===== config.mk =====
export PLATFORM = ihp-sg13g2
export DESIGN_NAME = countdown_ctrl
export DESIGN_NICKNAME = d
export VERILOG_FILES = /design/src/rtl/countdown_ctrl.sv
export SDC_FILE = /design/constraint.sdc
export NUM_CORES = 1
export LEC_CHECK = 0
export BUFFER_PORTS_ARGS = -buffer_cell sg13g2_buf_4
export CAP_MARGIN = 10
export CORE_MARGIN = 17
export CORE_UTILIZATION = 25
export DETAILED_ROUTE_END_ITERATION = 16
export PLACE_DENSITY = 0.47
export SYNTH_ARGS = -nofsm -noshare
export SYNTH_HDL_FRONTEND = slang
export SYNTH_SLANG_ARGS = --single-unit

===== constraint.sdc =====
create_clock -name CLK -period 4.6 [get_ports CLK]
set_clock_uncertainty 0.05 [all_clocks]
set_input_delay 0.69 -clock CLK [delete_from_list [all_inputs] [get_ports CLK]]
set_output_delay 0.69 -clock CLK [all_outputs]
set_load 0.02 [all_outputs]

===== src/rtl/countdown_ctrl.sv =====
// Countdown-timer control core: BCD MM:SS time/setpoint registers and the
// IDLE/RUN/PAUSE/ALARM state machine driven by debounced key pulses and a 1 Hz tick.
module countdown_ctrl #(
  parameter int unsigned MAX_MIN     = 99,
  parameter int unsigned ALARM_TICKS = 10
) (
  input  logic       CLK,
  input  logic       CLR_N,
  input  logic       CE_1HZ,
  input  logic       KEY_MIN,
  input  logic       KEY_SEC,
  input  logic       KEY_SS,
  input  logic       KEY_CLR,
  output logic [7:0] MIN_BCD,
  output logic [7:0] SEC_BCD,
  output logic [1:0] STATE,
  output logic       RUNNING,
  output logic       ALARM
);

  typedef enum logic [1:0] {
    S_IDLE  = 2'd0,
    S_RUN   = 2'd1,
    S_PAUSE = 2'd2,
    S_ALARM = 2'd3
  } state_t;

  localparam logic [7:0] MIN_TOP   = {4'(MAX_MIN / 10), 4'(MAX_MIN % 10)};
  localparam logic [7:0] SEC_TOP   = 8'h59;
  localparam logic [7:0] TICKS_END = 8'(ALARM_TICKS);

  state_t     state_q, state_d;
  logic [7:0] min_q, min_d, sec_q, sec_d;
  logic [7:0] spm_q, spm_d, sps_q, sps_d;
  logic [7:0] cnt_q, cnt_d;
  logic [7:0] dec_min, dec_sec;
  logic       run_d, alm_d;

  function automatic logic [7:0] bcd_inc(input logic [7:0] v, input logic [7:0] top);
    if (v == top)
      return '0;
    else if (v[3:0] == 4'd9)
      return {v[7:4] + 4'd1, 4'd0};
    else
      return {v[7:4], v[3:0] + 4'd1};
  endfunction

  function automatic logic [7:0] bcd_dec(input logic [7:0] v);
    if (v[3:0] == 4'd0)
      return {v[7:4] - 4'd1, 4'd9};
    else
      return {v[7:4], v[3:0] - 4'd1};
  endfunction

  always_ff @(posedge CLK or negedge CLR_N) begin
    if (!CLR_N) begin
      state_q <= S_IDLE;
      min_q   <= '0;
      sec_q   <= '0;
      spm_q   <= '0;
      sps_q   <= '0;
      cnt_q   <= '0;
      RUNNING <= 1'b0;
      ALARM   <= 1'b0;
    end else begin
      state_q <= state_d;
      min_q   <= min_d;
      sec_q   <= sec_d;
      spm_q   <= spm_d;
      sps_q   <= sps_d;
      cnt_q   <= cnt_d;
      RUNNING <= run_d;
      ALARM   <= alm_d;
    end
  end

  // Priority CLR > SS > MIN/SEC > CE; losing inputs in a cycle are dropped.
  always_comb begin
    state_d = state_q;
    min_d   = min_q;
    sec_d   = sec_q;
    spm_d   = spm_q;
    sps_d   = sps_q;
    cnt_d   = cnt_q;
    dec_min = min_q;
    dec_sec = sec_q;
    if (KEY_CLR) begin
      state_d = S_IDLE;
      min_d   = '0;
      sec_d   = '0;
      spm_d   = '0;
      sps_d   = '0;
    end else begin
      case (state_q)
        S_IDLE: begin
          if (KEY_SS) begin
            if ((min_q != '0) || (sec_q != '0)) begin
              spm_d   = min_q;
              sps_d   = sec_q;
              state_d = S_RUN;
            end
          end else begin
            if (KEY_MIN) min_d = bcd_inc(min_q, MIN_TOP);
            if (KEY_SEC) sec_d = bcd_inc(sec_q, SEC_TOP);
          end
        end
        S_RUN: begin
          if (KEY_SS) begin
            state_d = S_PAUSE;
          end else if (CE_1HZ) begin
            if (sec_q != '0) begin
              dec_sec = bcd_dec(sec_q);
            end else if (min_q != '0) begin
              dec_min = bcd_dec(min_q);
              dec_sec = SEC_TOP;
            end
            min_d = dec_min;
            sec_d = dec_sec;
            if ((dec_min == '0) && (dec_sec == '0)) begin
              state_d = S_ALARM;
              cnt_d   = '0;
            end
          end
        end
        S_PAUSE: begin
          if (KEY_SS) state_d = S_RUN;
        end
        S_ALARM: begin
          if (KEY_SS) begin
            state_d = S_IDLE;
            min_d   = spm_q;
            sec_d   = sps_q;
          end else if (CE_1HZ) begin
            cnt_d = cnt_q + 8'd1;
            if (cnt_d == TICKS_END) begin
              state_d = S_IDLE;
              min_d   = spm_q;
              sec_d   = sps_q;
            end
          end
        end
        default: state_d = S_IDLE;
      endcase
    end
  end

  always_comb begin
    run_d = (state_d == S_RUN);
    alm_d = (state_d == S_ALARM);
  end

  assign MIN_BCD = min_q;
  assign SEC_BCD = sec_q;
  assign STATE   = state_q;

endmodule

==> reports/qor.csv <==
stage;metric;value;unit
timing;setup_viol;0;
pwr;switching_share;0.348;
detailed_routing;detail_route.wl_per_cell;28.7;um
floorplanning;start_util;0.259;
clock_network;htreeDepth;3;
cells_and_area;final_common_cell;dfrbpq_1;
worst_setup_path;start_kind;register;
clock_network;clock_latency;0.18;ns
global_route;grt_pass1_vias;2961;
timing;report.final.slew_viol_count;0;
hold_path;whs_endpoint;SEC_BCD[0];
floorplanning;die_w;179;um
clock_network;cts_tree;done;
status;status;finished, final reports clean;
worst_setup_path;cp.arrival;2.06;ns
cells_and_area;diodes;0;
global_route;grt_pass1_wl;19100;um
place;dp_worst_setup_slack;2.39;ns
worst_setup_path;timing.rr.end;cnt_q[7];
worst_setup_path;rr_startpoint;MIN_BCD[6];
pwr;clockPowerShare;0.165;
floorplanning;core;0.0201;mm^2
pwr;cellPowerDensity;262;mW/mm^2
detailed_routing;first_pass_iters;4;
pwr;internal_power;1010;uW
timing;rsz0062_at_grt;false;
pwr;switching_power;540;uW
cells_and_area;area_growth;13.1;%
global_route;track_usage;0.0524;
worst_setup_path;critical_path.cell_chain;nor4_1 -> nand4_1 -> nand2_1 -> and4_1 -> o21ai_1 -> a22oi_1 -> inv_1;
detailed_routing;num_vias;2824;
global_route;grt_max_degree;9;
logic_synthesis;synth_warnings;1;
worst_setup_path;cp-end-kind;register;
timing;setup_ws;2.55;ns
global_route;overflow;0;
timing;slew_headroom;0.799;
detailed_routing;wl;12000;um
floorplanning;tap_cells;0;
place;place_hpwl;9160;um
logic_synthesis;syn_nets;373;
place;io_buffers;26;
global_route;antenna_found_initial;0;
timing;tns;0;ns
flow_run;maxCapViolCount;0;
floorplanning;fp-row-count;37;
cells_and_area;layout_common_cells;44 x dfrbpq_1, 37 x inv_1, 35 x buf_1, 31 x nand2_1;
cells_and_area;final_net_count;422;
clock_network;cts_buffers;9;
worst_setup_path;cp_slowest_stage_delay;0.49;ns
clock_network;holdBufCountCts;0;
timing;tightest_slew;0.503;ns
worst_setup_path;path_class;reg2reg;
cells_and_area;stdcell_area;0.00591;mm^2
clock_network;cts_resized;0;
floorplanning;io_pins;27;
logic_synthesis;synth-main-ff-cell;dfrbpq_1;
timing;fin_crit;2.05;ns
worst_setup_path;path_max_fanout;8;
clock_network;clkSlewWorstSetupHoldPaths;0.03;ns
worst_setup_path;rr_worst_depth;7;
logic_synthesis;ys_ff_latch;44;
logic_synthesis;netlist_instances;366;
pwr;p_total;1550;uW
cells_and_area;n_fill_cell;1405;
timing;period_share;0.445;
pwr;vdd_drop_max;2.72;mV
detailed_routing;drt-initial-drc-count;120;
place;gp_congestion;0.468;
detailed_routing;ant_nets;0;
clock_network;clkSinkCount;44;
cells_and_area;drive_gt1_frac;0.0959;
detailed_routing;routed_via_density;6.77;
pwr;power_frac_seq;0.426;
logic_synthesis;synthDistinctLibCells;29;
worst_setup_path;crit_required;4.61;ns
clock_network;ctsRootBufferMaster;buf_8;
detailed_routing;drc;0;
hold_path;whs_path_depth;2;
logic_synthesis;seq_area_frac_synth;0.413;
timing;report.final.hold_viol_count;0;
clock_network;clockBufferDepth;2;
floorplanning;dieArea;0.0319;mm^2
floorplanning;die_h;179;um
timing;max_freq;488;MHz
worst_setup_path;crit_slowest_cell;nand4_1;
clock_network;cts_setup_buffers;0;
place;placed_cell_area;0.00568;mm^2
hold_path;hp-start;SEC_BCD[0];
hold_path;hp-class;reg2reg;
worst_setup_path;regToRegSetupSlack;2.55;ns
logic_synthesis;syn_area;0.00523;mm^2
logic_synthesis;synth.avg_cell_area;14.3;um^2
timing;fanout_violations;0;
pwr;pwr-share-comb;0.409;
pwr;p_leak;0.906;uW
[final cells by class]
cell class / count / area [um^2] / share of cell area
clock buffer: 9 / 212 / 0.0359
clock inverter: 4 / 21.8 / 0.00368
inverter: 33 / 180 / 0.0304
multi-input combinational: 266 / 2710 / 0.458
sequential: 44 / 2160 / 0.365
timing repair buffer: 61 / 631 / 0.107
[power groups by stage]
stage / logic [uW] / registers, uW / clock network (uW)
finish: 634 / 660 / 255
global route: 707 / 668 / 278
CTS: 637 / 660 / 261
detailed placement: 634 / 664 / 0
global placement: 635 / 667 / 0
floorplan: 422 / 675 / 0
[registers in the layout (all words and copies together) (netlist names)]
name / flops
RUNNING: 1
MIN_BCD: 8
cnt_q: 8
SEC_BCD: 8
ALARM: 1
sps_q: 8
spm_q: 8
STATE: 2
[per-stage QoR]
stage,utilization,hold WS (ns),std cells
final,0.293,0.262,417
after global routing,0.293,0.282,417
after CTS,0.293,0.265,417
after detailed placement,0.282,0.261,404
after global placement,0.282,0.255,404
after floorplan,-,0.244,366
[worst max-delay path, delay by kind of cell, from the launching register on]
family	cells	cell delay (ns)
DFF	1	0.25
and+or+nand+nor	4	1.25
buffers and inverters	1	0.05
AOI/OAI and AO/OA	2	0.33
[synthesized netlist by cell type, drive strengths merged, types with 6 or more instances]
cell | n | area [um^2]
a21o | 19 | 241
a21oi | 30 | 278
a221oi | 11 | 160
a22oi | 30 | 325
and2 | 10 | 90.7
buf | 23 | 181
dfrbpq | 44 | 2160
inv | 33 | 180
mux2 | 12 | 221
nand2 | 31 | 225
nand2b | 10 | 96.2
nand3 | 8 | 72.6
nor2 | 25 | 181
nor2b | 9 | 81.6
nor3 | 12 | 109
nor4 | 6 | 76.2
o21ai | 30 | 272
or2 | 6 | 54.4
[per-layer routing]
metal   GRT usage  wire (um)
Metal2      0.126       5880
Metal5          0         36
Metal4    0.00212        529
Metal3     0.0859       5540
[cells by family (layout without fill, tap and decap cells)]
family	Yosys count	in the layout	share of synthesized area
xor gates and xnor gates	3	3	0.00834
and+or+nand+nor	131	131	0.223
muxes	12	12	0.0424
buffers and inverters	56	107	0.0691
AOI/OAI and AO/OA	120	120	0.244
DFF	44	44	0.413
[worst max-delay path by stage]
stage | endpoint | startpoint | depth (start not counted) | slack, ns
after detailed placement | MIN_BCD[7] | CE_1HZ | 8 | 2.39
after global placement | SEC_BCD[4] | CE_1HZ | 8 | 2.43
after global routing | cnt_q[7] | MIN_BCD[6] | 7 | 2.31
after CTS | cnt_q[7] | SEC_BCD[7] | 7 | 2.57
final | cnt_q[7] | MIN_BCD[6] | 7 | 2.55
after floorplan | SEC_BCD[5] | CE_1HZ | 6 | 2.75
(Power assumes the default switching activity.)
